===== config.mk =====
export PLATFORM = asap7
export DESIGN_NAME = agc_mem_seq
export DESIGN_NICKNAME = d
export VERILOG_FILES = /design/src/rtl/agc_pkg.sv /design/src/rtl/agc_addr_xlat.sv /design/src/rtl/agc_mem_seq.sv
export SDC_FILE = /design/constraint.sdc
export NUM_CORES = 1
export LEC_CHECK = 0
export BUFFER_PORTS_ARGS = -buffer_cell BUFx2_ASAP7_75t_R
export CAP_MARGIN = 20
export CORE_ASPECT_RATIO = 1.25
export CORE_MARGIN = 0.5
export CORE_UTILIZATION = 42
export CORNER = BC
export CTS_BUF_LIST = BUFx2_ASAP7_75t_R BUFx4_ASAP7_75t_R BUFx8_ASAP7_75t_R
export DETAILED_ROUTE_END_ITERATION = 8
export PLACE_DENSITY = 0.79
export RECOVER_POWER = 100
export SETUP_SLACK_MARGIN = 2.0
export SLEW_MARGIN = 10
export SYNTH_ARGS = -nofsm -noshare
export SYNTH_HDL_FRONTEND = slang
export SYNTH_SLANG_ARGS = --single-unit

===== constraint.sdc =====
# times in ps, capacitances in fF
create_clock -name clk -period 142 [get_ports clk]
set_input_delay 7.1 -clock clk [delete_from_list [all_inputs] [get_ports clk]]
set_output_delay 7.1 -clock clk [all_outputs]
set_load 1 [all_outputs]

===== src/rtl/agc_pkg.sv =====
// -----------------------------------------------------------------------------
// agc_pkg -- shared definitions for the AGC erasable-memory sequencer.
//   Command encodings, sequencer state type, erasable address-map bounds,
//   the AGC data word width and the parity helper used on the memory word.
//   Optional feature macro used by the sequencer: AGC_MEM_PARITY_EN.
// -----------------------------------------------------------------------------
package agc_pkg;

  localparam int unsigned DATA_W = 15;

  // Request command field
  localparam logic [1:0] CMD_READ      = 2'b00;
  localparam logic [1:0] CMD_WRITE     = 2'b01;
  localparam logic [1:0] CMD_SET_EBANK = 2'b10;
  localparam logic [1:0] CMD_RSVD      = 2'b11;

  // Erasable address map: fixed-erasable below EBANK_BASE, banked window
  // from EBANK_BASE up to ADDR_LIMIT, nothing at or above ADDR_LIMIT.
  localparam int unsigned EBANK_BASE = 32'h0000_0300;
  localparam int unsigned ADDR_LIMIT = 32'h0000_0400;

  // Position of the parity bit inside the 32-bit memory word
  localparam int unsigned PARITY_BIT = 15;

  typedef enum logic [1:0] {
    ST_IDLE,
    ST_ACCESS,
    ST_RESP
  } agc_state_e;

  // Bit that makes {parity, data} carry an odd number of ones.
  function automatic logic odd_parity_bit(input logic [14:0] data);
    return ~^data;
  endfunction

endpackage


===== src/rtl/agc_addr_xlat.sv =====
// -----------------------------------------------------------------------------
// agc_addr_xlat -- combinational AGC erasable address translation.
//   addr          : AGC erasable word address
//   ebank         : current erasable bank register
//   flat          : flat data-memory address (zero when out of range)
//   out_of_range  : addr lies at or above the end of erasable memory
// -----------------------------------------------------------------------------
module agc_addr_xlat #(
  parameter int unsigned AGC_ADDR_W = 12,
  parameter int unsigned MEM_AW     = 32
) (
  input  logic [AGC_ADDR_W-1:0] addr,
  input  logic [1:0]            ebank,
  output logic [MEM_AW-1:0]     flat,
  output logic                  out_of_range
);
  import agc_pkg::*;

  localparam logic [AGC_ADDR_W-1:0] BANK_LO = AGC_ADDR_W'(EBANK_BASE);
  localparam logic [AGC_ADDR_W-1:0] LIMIT   = AGC_ADDR_W'(ADDR_LIMIT);

  always_comb begin
    flat         = '0;
    out_of_range = 1'b0;
    if (addr >= LIMIT) begin
      out_of_range = 1'b1;
    end else if (addr >= BANK_LO) begin
      // Banked window: 256-word bank selected by ebank
      flat = MEM_AW'({ebank, addr[7:0]});
    end else begin
      flat = MEM_AW'(addr);
    end
  end

endmodule


===== src/rtl/agc_mem_seq.sv =====
// -----------------------------------------------------------------------------
// agc_mem_seq -- request/response sequencer between AGC erasable accesses and
// a flat 32-bit data memory.
//   clk, rst_n             : clock, asynchronous active-low reset
//   req_valid/req_ready    : request handshake (ready only while idle)
//   req_cmd/addr/wdata     : 00 read, 01 write, 10 set EBANK, 11 reserved
//   rsp_valid/rsp_ready    : response handshake, response held until taken
//   rsp_rdata/rsp_err      : read data (zero otherwise), error flag
//   mem_addr/wdata/we      : registered memory request, we for one cycle
//   mem_rdata              : combinational memory read word
// Macro AGC_MEM_PARITY_EN: odd parity in bit 15 of the memory word is
// generated on writes and checked on reads.
// -----------------------------------------------------------------------------
module agc_mem_seq #(
  parameter int unsigned AGC_ADDR_W = 12,
  parameter int unsigned DATA_W     = agc_pkg::DATA_W,
  parameter int unsigned MEM_AW     = 32
) (
  input  logic                  clk,
  input  logic                  rst_n,
  input  logic                  req_valid,
  output logic                  req_ready,
  input  logic [1:0]            req_cmd,
  input  logic [AGC_ADDR_W-1:0] req_addr,
  input  logic [DATA_W-1:0]     req_wdata,
  output logic                  rsp_valid,
  input  logic                  rsp_ready,
  output logic [DATA_W-1:0]     rsp_rdata,
  output logic                  rsp_err,
  output logic [MEM_AW-1:0]     mem_addr,
  output logic [31:0]           mem_wdata,
  output logic                  mem_we,
  input  logic [31:0]           mem_rdata
);
  import agc_pkg::*;

  agc_state_e          state_q, state_d;
  logic [1:0]          ebank_q, ebank_d;
  logic [MEM_AW-1:0]   mem_addr_q, mem_addr_d;
  logic [31:0]         mem_wdata_q, mem_wdata_d;
  logic                mem_we_q, mem_we_d;
  logic                rsp_valid_q, rsp_valid_d;
  logic [DATA_W-1:0]   rsp_rdata_q, rsp_rdata_d;
  logic                rsp_err_q, rsp_err_d;

  logic [MEM_AW-1:0]   xlat_flat;
  logic                xlat_oor;
  logic [14:0]         wr_data15;
  logic                wr_par;
  logic                rd_perr;
  logic [31:0]         wr_word;
  logic                unused_rdata;

  agc_addr_xlat #(
    .AGC_ADDR_W (AGC_ADDR_W),
    .MEM_AW     (MEM_AW)
  ) u_xlat (
    .addr         (req_addr),
    .ebank        (ebank_q),
    .flat         (xlat_flat),
    .out_of_range (xlat_oor)
  );

  assign wr_data15 = 15'(req_wdata);

`ifdef AGC_MEM_PARITY_EN
  assign wr_par  = odd_parity_bit(wr_data15);
  // A stored word with an even number of ones has lost its parity
  assign rd_perr = ~(^mem_rdata[PARITY_BIT:0]);
`else
  assign wr_par  = 1'b0;
  assign rd_perr = 1'b0;
`endif

  assign unused_rdata = ^mem_rdata[31:DATA_W];
  assign wr_word      = {16'h0000, wr_par, wr_data15};

  always_comb begin
    state_d     = state_q;
    ebank_d     = ebank_q;
    mem_addr_d  = mem_addr_q;
    mem_wdata_d = mem_wdata_q;
    mem_we_d    = 1'b0;
    rsp_valid_d = rsp_valid_q;
    rsp_rdata_d = rsp_rdata_q;
    rsp_err_d   = rsp_err_q;

    unique case (state_q)
      ST_IDLE: begin
        if (req_valid) begin
          unique case (req_cmd)
            CMD_READ, CMD_WRITE: begin
              if (xlat_oor) begin
                state_d     = ST_RESP;
                rsp_valid_d = 1'b1;
                rsp_rdata_d = '0;
                rsp_err_d   = 1'b1;
              end else begin
                state_d     = ST_ACCESS;
                mem_addr_d  = xlat_flat;
                mem_wdata_d = wr_word;
                mem_we_d    = (req_cmd == CMD_WRITE);
              end
            end
            CMD_SET_EBANK: begin
              ebank_d     = req_wdata[1:0];
              state_d     = ST_RESP;
              rsp_valid_d = 1'b1;
              rsp_rdata_d = '0;
              rsp_err_d   = 1'b0;
            end
            default: begin
              state_d     = ST_RESP;
              rsp_valid_d = 1'b1;
              rsp_rdata_d = '0;
              rsp_err_d   = 1'b1;
            end
          endcase
        end
      end

      ST_ACCESS: begin
        // mem_we_q is high in ACCESS only for writes, so it doubles as the
        // read/write flag of the access in flight.
        state_d     = ST_RESP;
        rsp_valid_d = 1'b1;
        if (mem_we_q) begin
          rsp_rdata_d = '0;
          rsp_err_d   = 1'b0;
        end else begin
          rsp_rdata_d = mem_rdata[DATA_W-1:0];
          rsp_err_d   = rd_perr;
        end
      end

      ST_RESP: begin
        if (rsp_ready) begin
          state_d     = ST_IDLE;
          rsp_valid_d = 1'b0;
        end
      end

      default: state_d = ST_IDLE;
    endcase
  end

  always_ff @(posedge clk or negedge rst_n) begin
    if (!rst_n) begin
      state_q     <= ST_IDLE;
      ebank_q     <= '0;
      mem_addr_q  <= '0;
      mem_wdata_q <= '0;
      mem_we_q    <= 1'b0;
      rsp_valid_q <= 1'b0;
      rsp_rdata_q <= '0;
      rsp_err_q   <= 1'b0;
    end else begin
      state_q     <= state_d;
      ebank_q     <= ebank_d;
      mem_addr_q  <= mem_addr_d;
      mem_wdata_q <= mem_wdata_d;
      mem_we_q    <= mem_we_d;
      rsp_valid_q <= rsp_valid_d;
      rsp_rdata_q <= rsp_rdata_d;
      rsp_err_q   <= rsp_err_d;
    end
  end

  assign req_ready = (state_q == ST_IDLE);
  assign rsp_valid = rsp_valid_q;
  assign rsp_rdata = rsp_rdata_q;
  assign rsp_err   = rsp_err_q;
  assign mem_addr  = mem_addr_q;
  assign mem_wdata = mem_wdata_q;
  assign mem_we    = mem_we_q;

endmodule


===== asap7_excerpts/config.mk =====
# From asap7/config.mk (excerpt)
# A value set with ?= is a default, which the design's own settings replace.
export DONT_USE_CELLS          = *x1p*_ASAP7* *xp*_ASAP7*
export DONT_USE_CELLS          += SDF* ICG*
export IO_PLACER_H             ?= M4
export IO_PLACER_V             ?= M5
export PLACE_DENSITY ?= 0.60
export MIN_ROUTING_LAYER       ?= M2
export MIN_CLK_ROUTING_LAYER   ?= M4
export MAX_ROUTING_LAYER       ?= M7

===== asap7_excerpts/tech.lef =====
# From asap7/lef/asap7_tech_1x_201209.lef (excerpt)
LAYER M1
  TYPE ROUTING ;
  DIRECTION VERTICAL ;
  PITCH 0.036 ;
  WIDTH 0.018 ;
END M1
LAYER M2
  TYPE ROUTING ;
  DIRECTION HORIZONTAL ;
  WIDTH 0.018 ;
  PITCH 0.045 0.036 ;
END M2
LAYER M3
  TYPE ROUTING ;
  DIRECTION VERTICAL ;
  PITCH 0.036 ;
  WIDTH 0.018 ;
END M3
LAYER M4
  TYPE ROUTING ;
  DIRECTION HORIZONTAL ;
  PITCH 0.048 ;
  WIDTH 0.024 ;
END M4
LAYER M5
  TYPE ROUTING ;
  DIRECTION VERTICAL ;
  PITCH 0.048 ;
  WIDTH 0.024 ;
END M5
LAYER M6
  TYPE ROUTING ;
  DIRECTION HORIZONTAL ;
  PITCH 0.064 ;
  WIDTH 0.032 ;
END M6
LAYER M7
  TYPE ROUTING ;
  DIRECTION VERTICAL ;
  PITCH 0.064 ;
  WIDTH 0.032 ;
  TYPE ROUTING ;
  DIRECTION VERTICAL ;
END M7
# From asap7/lef/asap7sc7p5t_28_R_1x_220121a.lef (excerpt)
SITE asap7sc7p5t
  CLASS CORE ;
  SIZE 0.054 BY 0.270 ;
END asap7sc7p5t

===== asap7_excerpts/setRC.tcl =====
# From asap7/setRC.tcl (excerpt)
# kohm/um and fF/um, for estimates until the routed wires are extracted.
set_layer_rc -layer M2 -resistance 4.62311E-02 -capacitance 1.84542E-01
set_layer_rc -layer M3 -resistance 3.63251E-02 -capacitance 1.53955E-01
set_layer_rc -layer M4 -resistance 2.03083E-02 -capacitance 1.89434E-01
set_layer_rc -layer M5 -resistance 1.93005E-02 -capacitance 1.71593E-01
set_layer_rc -layer M6 -resistance 1.18619E-02 -capacitance 1.76146E-01
set_layer_rc -layer M7 -resistance 1.25311E-02 -capacitance 1.47030E-01
set_wire_rc -signal -resistance 3.23151E-02 -capacitance 1.73323E-01
set_wire_rc -clock -resistance 5.13971E-02 -capacitance 1.44549E-01

===== asap7_excerpts/cells.lib =====
/* An excerpt, not the whole library; the values are those that the flow read. It holds, for a
   selection of cell families, the type with the most total area after synthesis of run 1. It also
   covers part of the worst setup path after layout of run 1. Some of that path's arcs have their
   delay table, with only the index points near the path's slews and loads. The other tables are
   samples, cut to their first index points. Units and nominal conditions, the same in each file,
   are given once. Everything else is left out. */
/* asap7/lib/NLDM/asap7sc7p5t_AO_RVT_FF_nldm_211120.lib.gz */
library (asap7sc7p5t_AO_RVT_FF_nldm_211120) {
  delay_model : table_lookup;
  capacitive_load_unit (1,ff);
  leakage_power_unit : "1pW";
  time_unit : "1ps";
  voltage_unit : "1V";
  input_threshold_pct_fall : 50;
  input_threshold_pct_rise : 50;
  nom_temperature : 0;
  nom_voltage : 0.77;
  output_threshold_pct_fall : 50;
  output_threshold_pct_rise : 50;
  slew_lower_threshold_pct_fall : 10;
  slew_lower_threshold_pct_rise : 10;
  slew_upper_threshold_pct_fall : 90;
  slew_upper_threshold_pct_rise : 90;
  operating_conditions (PVT_0P77V_0C) {
    process : 1;
    temperature : 0;
    voltage : 0.77;
  }
  lu_table_template (delay_template_7x7_x1) {
    variable_1 : input_net_transition;
    variable_2 : total_output_net_capacitance;
  }
  cell (AO21x1_ASAP7_75t_R) {
    area : 0.08748;
    leakage_power () {
      value : 82.0151;
    }
    pin (Y) {
      direction : output;
      function : "(A1 * A2) + (B)";
      max_capacitance : 46.08;
      timing () {
        related_pin : "A2";
        timing_sense : positive_unate;
        timing_type : combinational;
        cell_rise (delay_template_7x7_x1) {
          index_1 ("5, 10, 20, 40");
          index_2 ("0.72, 1.44");
          values ( \
            "12.3905, 14.6609", \
            "13.773, 16.0403", \
            "15.9433, 18.2661", \
            "18.6427, 20.9522" \
          );
        }
      }
    }
    pin (A1) {
      direction : input;
      capacitance : 0.620008;
      rise_capacitance : 0.620008;
      fall_capacitance : 0.611597;
    }
    pin (A2) {
      direction : input;
      capacitance : 0.634173;
      rise_capacitance : 0.634173;
      fall_capacitance : 0.634001;
    }
    pin (B) {
      direction : input;
      capacitance : 0.634463;
      rise_capacitance : 0.626818;
      fall_capacitance : 0.634463;
    }
  }
}
/* asap7/lib/NLDM/asap7sc7p5t_INVBUF_RVT_FF_nldm_220122.lib.gz */
library (asap7sc7p5t_INVBUF_RVT_FF_nldm_211120) {
  lu_table_template (delay_template_7x7_x1) {
    variable_1 : input_net_transition;
    variable_2 : total_output_net_capacitance;
  }
  cell (BUFx2_ASAP7_75t_R) {
    area : 0.0729;
    leakage_power () {
      value : 86.9786;
    }
    pin (Y) {
      direction : output;
      function : "A";
      max_capacitance : 92.16;
    }
    pin (A) {
      direction : input;
      capacitance : 0.577042;
      rise_capacitance : 0.577042;
      fall_capacitance : 0.576706;
    }
  }
  cell (BUFx6f_ASAP7_75t_R) {
    area : 0.1458;
    pin (Y) {
      direction : output;
      function : "A";
      max_capacitance : 184.32;
      timing () {
        related_pin : "A";
        timing_sense : positive_unate;
        timing_type : combinational;
        cell_rise (delay_template_7x7_x1) {
          index_1 ("20, 40, 80");
          index_2 ("5.76, 11.52");
          values ( \
            "17.0001, 19.9247", \
            "20.5212, 23.5191", \
            "25.1298, 28.2278" \
          );
        }
      }
    }
    pin (A) {
      direction : input;
      capacitance : 1.33316;
      rise_capacitance : 1.33316;
      fall_capacitance : 1.32962;
    }
  }
  cell (INVx1_ASAP7_75t_R) {
    area : 0.04374;
    leakage_power () {
      value : 32.6162;
    }
    pin (Y) {
      direction : output;
      function : "!A";
      max_capacitance : 46.08;
    }
    pin (A) {
      direction : input;
      capacitance : 0.683716;
      rise_capacitance : 0.683678;
      fall_capacitance : 0.683716;
    }
  }
}
/* asap7/lib/NLDM/asap7sc7p5t_SIMPLE_RVT_FF_nldm_211120.lib.gz */
library (asap7sc7p5t_SIMPLE_RVT_FF_nldm_250407) {
  lu_table_template (delay_template_7x7) {
    variable_1 : input_net_transition;
    variable_2 : total_output_net_capacitance;
  }
  cell (AND3x1_ASAP7_75t_R) {
    area : 0.08748;
    cell_leakage_power : 64.4823;
    leakage_power () {
      value : 64.4823;
    }
    pin (Y) {
      direction : output;
      function : "(A * B * C)";
      max_capacitance : 46.08;
    }
    pin (A) {
      direction : input;
      capacitance : 0.653322;
      rise_capacitance : 0.652422;
      fall_capacitance : 0.653322;
    }
    pin (B) {
      direction : input;
      capacitance : 0.612447;
      rise_capacitance : 0.612447;
      fall_capacitance : 0.601276;
    }
    pin (C) {
      direction : input;
      capacitance : 0.645417;
      rise_capacitance : 0.645417;
      fall_capacitance : 0.633478;
    }
  }
  cell (AND3x4_ASAP7_75t_R) {
    area : 0.20412;
    pin (Y) {
      direction : output;
      function : "(A * B * C)";
      max_capacitance : 184.32;
      timing () {
        related_pin : "B";
        timing_sense : positive_unate;
        timing_type : combinational;
        cell_fall (delay_template_7x7) {
          index_1 ("20, 40");
          index_2 ("2.88, 5.76, 11.52, 23.04");
          values ( \
            "23.7118, 26.1985, 30.3186, 37.589", \
            "29.7758, 32.3238, 36.4965, 43.7916" \
          );
        }
      }
    }
    pin (A) {
      direction : input;
      capacitance : 1.08526;
      rise_capacitance : 1.08323;
      fall_capacitance : 1.08526;
    }
    pin (B) {
      direction : input;
      capacitance : 1.04071;
      rise_capacitance : 1.04071;
      fall_capacitance : 1.00843;
    }
    pin (C) {
      direction : input;
      capacitance : 1.07619;
      rise_capacitance : 1.07619;
      fall_capacitance : 1.0428;
    }
  }
  cell (NAND2x2_ASAP7_75t_R) {
    area : 0.1458;
    pin (Y) {
      direction : output;
      function : "(!A) + (!B)";
      max_capacitance : 92.16;
      timing () {
        related_pin : "A";
        timing_sense : negative_unate;
        timing_type : combinational;
        cell_rise (delay_template_7x7) {
          index_1 ("10, 20");
          index_2 ("2.88, 5.76, 11.52");
          values ( \
            "11.3785, 15.3199, 23.0438", \
            "14.6549, 18.7669, 26.515" \
          );
        }
      }
    }
    pin (A) {
      direction : input;
      capacitance : 2.09909;
      rise_capacitance : 2.09909;
      fall_capacitance : 2.03619;
    }
    pin (B) {
      direction : input;
      capacitance : 2.22176;
      rise_capacitance : 2.21795;
      fall_capacitance : 2.22176;
    }
  }
}
/* asap7/lib/NLDM/asap7sc7p5t_SEQ_RVT_FF_nldm_220123.lib */
library (asap7sc7p5t_SEQ_RVT_FF_nldm_220123) {
  lu_table_template (delay_template_7x7) {
    variable_1 : input_net_transition;
    variable_2 : total_output_net_capacitance;
  }
  power_lut_template (passive_power_template_7x1) {
    variable_1 : input_transition_time;
  }
  cell (DFFASRHQNx1_ASAP7_75t_R) {
    area : 0.37908;
    leakage_power () {
      value : 190.671;
    }
    pin (QN) {
      direction : output;
      function : "IQN";
      max_capacitance : 46.08;
      timing () {
        related_pin : "CLK";
        timing_sense : non_unate;
        timing_type : rising_edge;
        cell_fall (delay_template_7x7) {
          index_1 ("20, 40");
          index_2 ("1.44, 2.88, 5.76");
          values ( \
            "44.7739, 51.0991, 60.73", \
            "48.9207, 55.2367, 64.8754" \
          );
        }
      }
    }
    pin (CLK) {
      direction : input;
      capacitance : 0.503152;
      rise_capacitance : 0.503152;
      fall_capacitance : 0.502958;
      internal_power () {
        when : "(!D * !RESETN * !SETN * !QN)";
        rise_power (passive_power_template_7x1) {
          index_1 ("5, 10, 20");
          values ( \
            "0.3345, 0.32966, 0.324972" \
          );
        }
      }
    }
    pin (D) {
      direction : input;
      capacitance : 0.623429;
      rise_capacitance : 0.623429;
      fall_capacitance : 0.620511;
    }
    pin (RESETN) {
      direction : input;
      capacitance : 0.802909;
      rise_capacitance : 0.802909;
      fall_capacitance : 0.800303;
    }
    pin (SETN) {
      direction : input;
      capacitance : 1.16446;
      rise_capacitance : 1.16211;
      fall_capacitance : 1.16446;
    }
    ff (IQN,IQNN) {
      clear : "!SETN";
      clocked_on : "CLK";
      next_state : "!D";
      preset : "!RESETN";
    }
  }
}

* Use of the excerpt's cells after synthesis of run 1
** Instances and area
- DFFASRHQNx1 :: count 47, area of all instances 17.817 µm²
- BUFx2 :: count 46, area of all instances 3.353 µm²
- AO21x1 :: count 27, area of all instances 2.362 µm²
- AND3x1 :: count 25, area of all instances 2.187 µm²
- INVx1 :: count 49, area of all instances 2.143 µm²
- BUFx6f :: count 3, area of all instances 0.437 µm²
- AND3x4 :: count 1, area of all instances 0.204 µm²
- NAND2x2 :: count 1, area of all instances 0.146 µm²
- types not in the excerpt (14) :: count 35, area of all instances 4.082 µm²
- total :: count 234, area of all instances 32.732 µm²

* Slew, load and delay along the final worst setup path of run 1
Loads are pin plus wire capacitance. Wire resistance can move a delay away from a plain table lookup.
** Start of the path
- Kind :: reg-to-reg
- Clock arrival at the launching flip-flop :: 40.7 ps
** Arcs
- DFFASRHQNx1 :: pins CLK to QN, transitions rise to fall, wire delay to the input 0.0 ps, input transition 31.5 ps, load 2.62 fF, arc delay 52.2 ps
- AND3x4 :: pins B to Y, transitions fall to fall, wire delay to the input 0.2 ps, input transition 25.9 ps, load 9.88 fF, arc delay 30.6 ps
- NAND2x2 :: pins A to Y, transitions fall to rise, wire delay to the input 0.7 ps, input transition 18.6 ps, load 5.38 fF, arc delay 17.6 ps
- BUFx6f :: pins A to Y, transitions rise to rise, wire delay to the input 0.4 ps, input transition 23.0 ps, load 6.74 fF, arc delay 17.8 ps
- AO21x1 :: pins A2 to Y, transitions rise to rise, wire delay to the input 0.5 ps, input transition 10.9 ps, load 0.90 fF, arc delay 14.5 ps
** At the end point
- Data arrival time :: 175.3 ps
- Data required time :: 171.9 ps
- Setup slack :: -3.4 ps

==> results.toml, run 1 <==
[layout]
n_fill_cell = 399
diodes = 0
fin_cells = 569
fin_area_um2 = 52.2
syn2layout_area_growth_pct = 59.6
drive_above_1_share = 0.477
final_nets = 561

[status]
status = "finished with violations"
violations = "setup timing"

[timing]
setup_ws_ps = -3.40
period_needed_ps = 145
period_share = 1.02
max_freq_mhz = 6880
rsz0062_at_grt = "true"
worst_pin_slew_ps = 106
timing.hold.ws_ps = 1.90
slew_viol_final = 0
slew_headroom = 0.669
finalClockSkew_ps = 3.59
hold_viol = 0
setup_viol = 27

[synthesis]
yosysSeqAreaShare = 0.544
ys_warn_count = 1
synth-seq-cells = 47
synthesis.instances = 234
synth.distinct_cells = 22
syn_area_per_cell_um2 = 0.140
synth_area_um2 = 32.7

[setup_path]
reg2reg_slack_ps = -3
crit_path_end_kind = "flop"
crit_family = "flip-flops"
timing.rr.end = "mem_addr[7]$_DFFE_PN0P_"
cp.required_ps = 172
crit_path_max_fanout = 9
slowest_stage = "DFFASRHQNx1"
worst_setup_path_start_kind = "flop"
cp_cell_sequence = "AND3x4 > NAND2x2 > BUFx6f > AO21x1"
worst-setup-path-type = "reg -> reg"
critPathBufInv = 1
arrival_ps = 175
worst_path_largest_cell_delay_ps = 52
worst_r2r_path_depth = 4
r2r_start = "state_q[0]$_DFFE_PN0P_"

[route]
postRouteAntennaNets = 0
drcViolationCount = 0
drtIter0Drc = 29
vias = 3041
drt-total-wl_um = 783
firstDrtPassIters = 4
post_drt_wl_per_cell_um = 1.38
via_per_inst = 5.34

[hold_path]
min-delay-start = "mem_rdata[2]"
min_to = "rsp_rdata[2]$_DFFE_PN0P_"
hp-class = "in -> reg"
worstHoldPathCells = 4

[cts]
insertion_delay_ps = 41
root_buffer = "BUFx2"
numCtsBuffers = 5
clk_pin_slew_ps = 31
clk_path_buf_depth = 2
cts_tree = "done"
clock_sinks = 47
cts_max_level = 2

[die]
die_h_um = 10.9
io_pins = 148
die_w_um = 8.90
rows = 36
core_area_um2 = 76.1
start_util = 0.430
die_area_um2 = 96.7

[power]
p_per_area_mw_per_mm2 = 24700
power_leakage_nw = 24.5
power.total_mw = 1.29
peakVddDrop_mv = 7.04

[place]
dpl_cell_area_um2 = 42.5
dp_cells = 443
preCtsSetupSlack_ps = -12.7
io_buffers = 91
dpl.hpwl_um = 500
gp_congestion = 0.542

[grt]
grt_use_total = 0.100
grt_max_degree = 31
grt_overflow_total = 0
grt_pass1_wl_mm = 1.26
first_global_vias = 3056

[flow_run]
cap_violations = 0
==> Yosys cell counts <==
library cell | instances | share of area
OA31x2 | 1 | 0.0067
AOI211x1 | 1 | 0.0053
AND2x2 | 2 | 0.0053
AND4x1 | 2 | 0.0062
OAI21x1 | 2 | 0.0071
AND3x1 | 25 | 0.067
TIEHIx1 | 1 | 0.0013
BUFx2 | 46 | 0.10
INVx1 | 49 | 0.065
BUFx3 | 1 | 0.0027
TIELOx1 | 1 | 0.0013
AO32x1 | 16 | 0.057
AND4x2 | 2 | 0.0071
NAND2x1 | 3 | 0.0080
NAND3x1 | 1 | 0.0049
OR3x1 | 1 | 0.0027
AND3x4 | 1 | 0.0062
NOR3x2 | 1 | 0.0089
DFFASRHQNx1 | 47 | 0.54
NAND2x2 | 1 | 0.0045
BUFx6f | 3 | 0.013
AO21x1 | 27 | 0.072
==> registers in the layout, indices dropped and copies added (netlist names) <==
register and cells:
state_q 2, mem_we 1, mem_addr 10, rsp_err 1, mem_wdata 15, rsp_valid 1
ebank_q 2, rsp_rdata 15
==> tightest hold or removal path: stages <==
cell and delay [ps]:
BUFx2 10, BUFx2 12, BUFx2 12, AO32x1 17
==> worst max-delay path by stage <==
| stage | start | end | slack, ps | cells past startpoint |
|---|---|---|---|---|
| 6_report | state_q[0]$_DFFE_PN0P_ | mem_addr[7]$_DFFE_PN0P_ | -3 | 4 |
| 2_1_floorplan | state_q[1]$_DFFE_PN0P_ | mem_addr[5]$_DFFE_PN0P_ | -9 | 5 |
| 3_3_place_gp | state_q[1]$_DFFE_PN0P_ | mem_wdata[12]$_DFFE_PN0P_ | -10 | 4 |
| 3_5_place_dp | state_q[1]$_DFFE_PN0P_ | mem_wdata[10]$_DFFE_PN0P_ | -13 | 4 |
| 5_1_grt | state_q[0]$_DFFE_PN0P_ | mem_addr[7]$_DFFE_PN0P_ | -8 | 4 |
| 4_1_cts | state_q[1]$_DFFE_PN0P_ | req_ready | -3 | 3 |
==> metal layers <==
metal / track usage / up-vias / wire, µm
M6: 0 / 0 / 0
M4: 0.0303 / 80 / 77
M3: 0.231 / 249 / 432
M1: - / 1155 / -
M2: 0.187 / 1557 / 233
M5: 0.0344 / 0 / 39
M7: 0 / - / 0
==> through the flow <==
step | setup TNS, ps | utilization
global route | -181 | 0.686
detailed placement | -301 | 0.558
global placement | -237 | 0.558
floorplan | -177 | -
CTS | -41.8 | 0.670
finish | -61.7 | 0.686
==> timing repair <==
action                                  4_1_cts  5_1_grt
pin swaps                                     8        4
setup buffers                                 3        4
gates cloned                                  1        1
endpoints found under the setup margin       31       45
hold endpoints to repair                     73       12
hold buffers                                 97       12
gates resized for setup                      16        1
==> placed cells by master, fill, tap and decap left out, types with 3 or more instances in the layout <==
master	instances
BUFx3	12
BUFx6f	9
AO21x1	27
TIEHIx1	47
INVx1	49
AO32x1	16
AND3x1	25
NAND2x1	3
DFFASRHQNx1	47
TIELOx1	39
BUFx2	205
==> kinds of logic after synthesis <==
logic type	after synthesis	synth area share
simple gates	39	0.121
buf+inv	99	0.184
compound gates	47	0.148
other cells	2	0.00267
flops	47	0.544
==> power by group <==
part / switching [mW] / internal, mW
Sequential: 0.0360 / 0.519
Clock: 0.168 / 0.0605
Combinational: 0.233 / 0.273
Total: 0.437 / 0.853
==> final cells by class <==
cell class / instances / area, µm² / share of cell area
clock buffers: 5 / 0.365 / 0.00698
clock inverters: 3 / 0.233 / 0.00447
inverters: 49 / 2.14 / 0.0410
multi-input cells: 86 / 8.86 / 0.170
flip-flops and latches: 47 / 17.8 / 0.341
well taps: 72 / 2.10 / 0.0402
tie cells: 86 / 3.76 / 0.0720
repair buffers: 221 / 16.9 / 0.324
(Power assumes the default switching activity.)
==> run 2, diff against run 1 <==
Settings changed: CORE_UTILIZATION 42 to 41, CTS_BUF_LIST BUFx2_ASAP7_75t_R BUFx4_ASAP7_75t_R BUFx8_ASAP7_75t_R to BUFx8_ASAP7_75t_R BUFx16f_ASAP7_75t_R, PLACE_DENSITY 0.79 to 0.78.
==> run 2 against run 1 <==
  * The run now ends clean
  * Design area fell by 6.9%
  * Clock power rose by 57%
  * Fmax rose by 4.5%
  * Non-clock buffer count fell by 52
  * Clock skew fell by 1.9 ps
  * First-iteration DRC count rose by 17%
  * Critical path type unchanged
  * Largest power group unchanged
==> results.toml, run 2 (synthesized netlist as in run 1, its figures left out) <==
[status]
status = "finished, final reports clean"

[grt]
grt_overflow_total = 0
grt_use_total = 0.0945
grt_max_degree = 32
first_global_vias = 2812
grt_pass1_wl_mm = 1.18

[route]
via_per_inst = 5.37
drcViolationCount = 0
post_drt_wl_per_cell_um = 1.43
drtIter0Drc = 34
vias = 2776
firstDrtPassIters = 4
postRouteAntennaNets = 0
drt-total-wl_um = 741

[hold_path]
min-delay-start = "req_addr[4]"
worstHoldPathCells = 4
hp-class = "in -> reg"
min_to = "mem_addr[4]$_DFFE_PN0P_"

[die]
die_area_um2 = 98.8
die_h_um = 11.0
start_util = 0.424
rows = 36
die_w_um = 8.99
io_pins = 148
core_area_um2 = 77.2

[cts]
clk_pin_slew_ps = 14
clock_sinks = 47
numCtsBuffers = 5
insertion_delay_ps = 37
cts_max_level = 2
cts_tree = "done"
root_buffer = "BUFx8"
clk_path_buf_depth = 2

[power]
seq_power_share = 0.404
p_per_area_mw_per_mm2 = 28500
power_switching_share = 0.304
internal_power_uw = 963
p_sw_uw = 421
power.total_mw = 1.38
clkPwrFrac = 0.260
power_leakage_nw = 21.6
comb_power_share = 0.337
peakVddDrop_mv = 6.47

[layout]
drive_above_1_share = 0.418
diodes = 0
fin_cells = 517
finish.utilization = 0.630
final_nets = 509
n_fill_cell = 441
syn2layout_area_growth_pct = 48.6
final_common_cell = "BUFx2"
fin_area_um2 = 48.6
mostFrequentLayoutCells = "155 x BUFx2, 48 x INVx1, 47 x DFFASRHQNx1, 47 x TIEHIx1, 39 x TIELOx1"

[timing]
timing.hold.ws_ps = 1.63
period_needed_ps = 139
slew_headroom = 0.689
setup_ws_ps = 2.91
period_share = 0.979
setup_viol = 0
hold_viol = 0
finalClockSkew_ps = 1.72
rsz0062_at_grt = "true"
tns_ps = 0
worst_pin_slew_ps = 99.6
slew_viol_final = 0
max_freq_mhz = 7190

[setup_path]
timing.rr.end = "rsp_err$_DFFE_PN0P_"
cp.required_ps = 165
worst_r2r_path_depth = 5
crit_path_max_fanout = 8
reg2reg_slack_ps = 3
arrival_ps = 162
worst_setup_path_start_kind = "flop"
crit_path_end_kind = "flop"
r2r_start = "state_q[0]$_DFFE_PN0P_"
worst-setup-path-type = "reg -> reg"

[flow_run]
cap_violations = 0

[place]
gp_congestion = 0.529
preCtsSetupSlack_ps = 3.13
dpl_cell_area_um2 = 42.5
dpl.hpwl_um = 505
dp_cells = 443
io_buffers = 91
run 2: critical path, cell delays in order, from the launching register on:
cell,delay [ps]
DFFASRHQNx1,44
BUFx3,19
INVx3,6
OAI21x1,15
BUFx3,21
AO32x1,19
run 2: worst max path at each step:
| stage | endpoint | start | slack [ps] | depth (start not counted) |
|---|---|---|---|---|
| floorplan | mem_addr[5]$_DFFE_PN0P_ | state_q[1]$_DFFE_PN0P_ | -9 | 5 |
| global placement | mem_wdata[12]$_DFFE_PN0P_ | state_q[1]$_DFFE_PN0P_ | 6 | 4 |
| detailed placement | rsp_rdata[5]$_DFFE_PN0P_ | state_q[0]$_DFFE_PN0P_ | 3 | 5 |
| CTS | mem_wdata[12]$_DFFE_PN0P_ | state_q[0]$_DFFE_PN0P_ | 2 | 4 |
| global route | mem_addr[8]$_DFFE_PN0P_ | state_q[0]$_DFFE_PN0P_ | -0.3 | 4 |
| finish | rsp_err$_DFFE_PN0P_ | state_q[0]$_DFFE_PN0P_ | 3 | 5 |
run 2: what timing repair did:
| item | in CTS | in global routing |
|---|---|---|
| gates cloned | 0 | 1 |
| gates resized for setup | 0 | 5 |
| setup buffers | 1 | 1 |
| setup endpoints to repair | 7 | 41 |
| pin swaps | 1 | 9 |
| hold buffers | 63 | 0 |
| hold endpoints to repair | 61 | 0 |
run 2: area by class of cell:
type                       count  area (µm²)  area share
inverter                      49        2.17      0.0447
clock buffer                   6        1.05      0.0216
sequential                    47        17.8       0.366
timing repair buffer         169        12.7       0.262
multi-input combinational     86        8.86       0.182
tap                           72        2.10      0.0432
tie                           86        3.76      0.0774
clock inverter                 2       0.131     0.00270
run 2: routing by layer:
metal  routed length (µm)  part of all wire  GRT usage  up-vias
M2                    226              0.30      0.182     1424
M6                      0                 0          0        0
M3                    394              0.53      0.212      232
M7                      0                 0          0        -
M1                      -                 -          -     1051
M4                     75              0.10     0.0257       69
M5                     44             0.059     0.0376        0
run 2: power by group through the flow:
| stage | logic, mW | clock network [mW] | registers [mW] |
|---|---|---|---|
| after floorplan | 0.263 | 0 | 0.566 |
| after global placement | 0.412 | 0 | 0.566 |
| after detailed placement | 0.417 | 0 | 0.569 |
| after CTS | 0.458 | 0.367 | 0.559 |
| after global routing | 0.490 | 0.382 | 0.563 |
| final | 0.466 | 0.359 | 0.559 |
==> run 3, diff against run 2 <==
Clock period 142 ps to 120 ps, I/O delays scaled along.
==> run 3 against run 2 <==
  * The run now ends with setup timing unresolved
  * Non-clock buffer count up 1
  * Core utilization increased by 0.42 points
  * Design area up 0.66%
  * Global-route usage down 0.31 points
  * Via count fell by 0.25%
  * Largest cell class unchanged
  * Sequential cell count did not move
==> results.toml, run 3 (synthesized netlist as in run 1, its figures left out) <==
[status]
status = "finished with violations"
violations = "setup timing"

[power]
power_leakage_nw = 22.2
power.total_mw = 1.62
peakVddDrop_mv = 10.0
p_per_area_mw_per_mm2 = 33100

[die]
io_pins = 148
start_util = 0.424
die_area_um2 = 98.8
core_area_um2 = 77.2
die_w_um = 8.99
die_h_um = 11.0
rows = 36

[cts]
cts_tree = "done"
clk_pin_slew_ps = 13
numCtsBuffers = 5
insertion_delay_ps = 36
cts_max_level = 2
clk_path_buf_depth = 2
root_buffer = "BUFx8"
clock_sinks = 47

[layout]
fin_area_um2 = 48.9
final_nets = 510
final_common_cell = "BUFx2"
diodes = 0
drive_above_1_share = 0.419
mostFrequentLayoutCells = "152 x BUFx2, 48 x INVx1, 47 x DFFASRHQNx1, 47 x TIEHIx1, 39 x TIELOx1"
syn2layout_area_growth_pct = 49.5

[timing]
finalClockSkew_ps = 1.37
slew_headroom = 0.534
period_needed_ps = 138
hold_viol = 0
setup_ws_ps = -17.8
slew_viol_final = 0
setup_viol = 48
period_share = 1.15
rsz0062_at_grt = "true"
worst_pin_slew_ps = 149
max_freq_mhz = 7260

[route]
drt-total-wl_um = 710
drtIter0Drc = 60
via_per_inst = 5.35
drcViolationCount = 0
postRouteAntennaNets = 0
vias = 2769
firstDrtPassIters = 4
post_drt_wl_per_cell_um = 1.37

[setup_path]
crit_path_end_kind = "flop"
worst_setup_path_start_kind = "flop"
arrival_ps = 162
worst-setup-path-type = "reg -> reg"
cp.required_ps = 144
crit_path_max_fanout = 10
cp_cell_sequence = "AND3x4 > NAND2x2 > BUFx6f > AO21x1"
slowest_stage = "DFFASRHQNx1"
worst_path_largest_cell_delay_ps = 45

[place]
gp_congestion = 0.540
dpl.hpwl_um = 503
io_buffers = 91
preCtsSetupSlack_ps = -18.0
dpl_cell_area_um2 = 42.8

[flow_run]
cap_violations = 0

[grt]
first_global_vias = 2747
grt_use_total = 0.0914
grt_overflow_total = 0
grt_max_degree = 48
grt_pass1_wl_mm = 1.16

[hold_path]
hp-class = "in -> reg"
-- run 3: area by class of cell --
cell class                 count  area (µm²)
clock buffer                   5       0.875
sequential                    47        17.8
timing repair buffer         170        13.1
tie                           86        3.76
inverter                      49        2.19
fill                         419        28.2
multi-input combinational     86        8.92
tap                           72        2.10
clock inverter                 3       0.190
-- run 3: timing repair --
action	CTS	global route
hold buffers	62	0
hold endpoints to repair	93	0
gates cloned	1	0
setup endpoints to repair	49	49
pin swaps	9	6
setup buffers	3	1
gates resized for setup	13	0
-- run 3: worst paths after layout --
path,startpoint,endpoint,slack (ps),cells past startpoint
hold reg to reg,rsp_valid$_DFFE_PN0P_,rsp_valid$_DFFE_PN0P_,40,1
min in group asynchronous,rst_n,mem_addr[2]$_DFFE_PN0P_,34,4
max in group asynchronous,rst_n,rsp_rdata[8]$_DFFE_PN0P_,60,4
setup / recovery,state_q[0]$_DFFE_PN0P_,mem_wdata[11]$_DFFE_PN0P_,-18,4
setup reg to reg,state_q[0]$_DFFE_PN0P_,mem_wdata[11]$_DFFE_PN0P_,-18,4
hold / removal,req_addr[0],mem_addr[0]$_DFFE_PN0P_,1,4
-- run 3: stage by stage --
| step | TNS, ps | util | hold WS (ps) | cells |
|---|---|---|---|---|
| floorplan | -878 | - | -10.9 | 318 |
| global placement | -504 | 0.554 | 18.4 | 444 |
| detailed placement | -603 | 0.554 | 18.5 | 444 |
| CTS | -676 | 0.636 | 0.563 | 518 |
| global route | -836 | 0.634 | 0.418 | 518 |
| finish | -704 | 0.634 | 1.01 | 518 |
-- run 3: layer usage --
layer  wire [µm]  global-route usage
M7             0                   0
M3           371               0.200
M4            76              0.0253
M5            45              0.0341
M2           217               0.184
M6             0                   0
-- run 3: report_power, final --
part / switching (mW) / total [mW] / internal (mW)
Combinational: 0.264 / 0.560 / 0.297
Sequential: 0.0430 / 0.661 / 0.618
Clock: 0.197 / 0.397 / 0.200
-- run 3: worst max-delay path: cells and delay by family (launching register included) --
| family | cells | cell delay, ps |
|---|---|---|
| flip-flops | 1 | 45 |
| AND/OR/NAND/NOR | 2 | 45 |
| buffers and inverters | 1 | 18 |
| AO/OA/AOI/OAI | 1 | 16 |
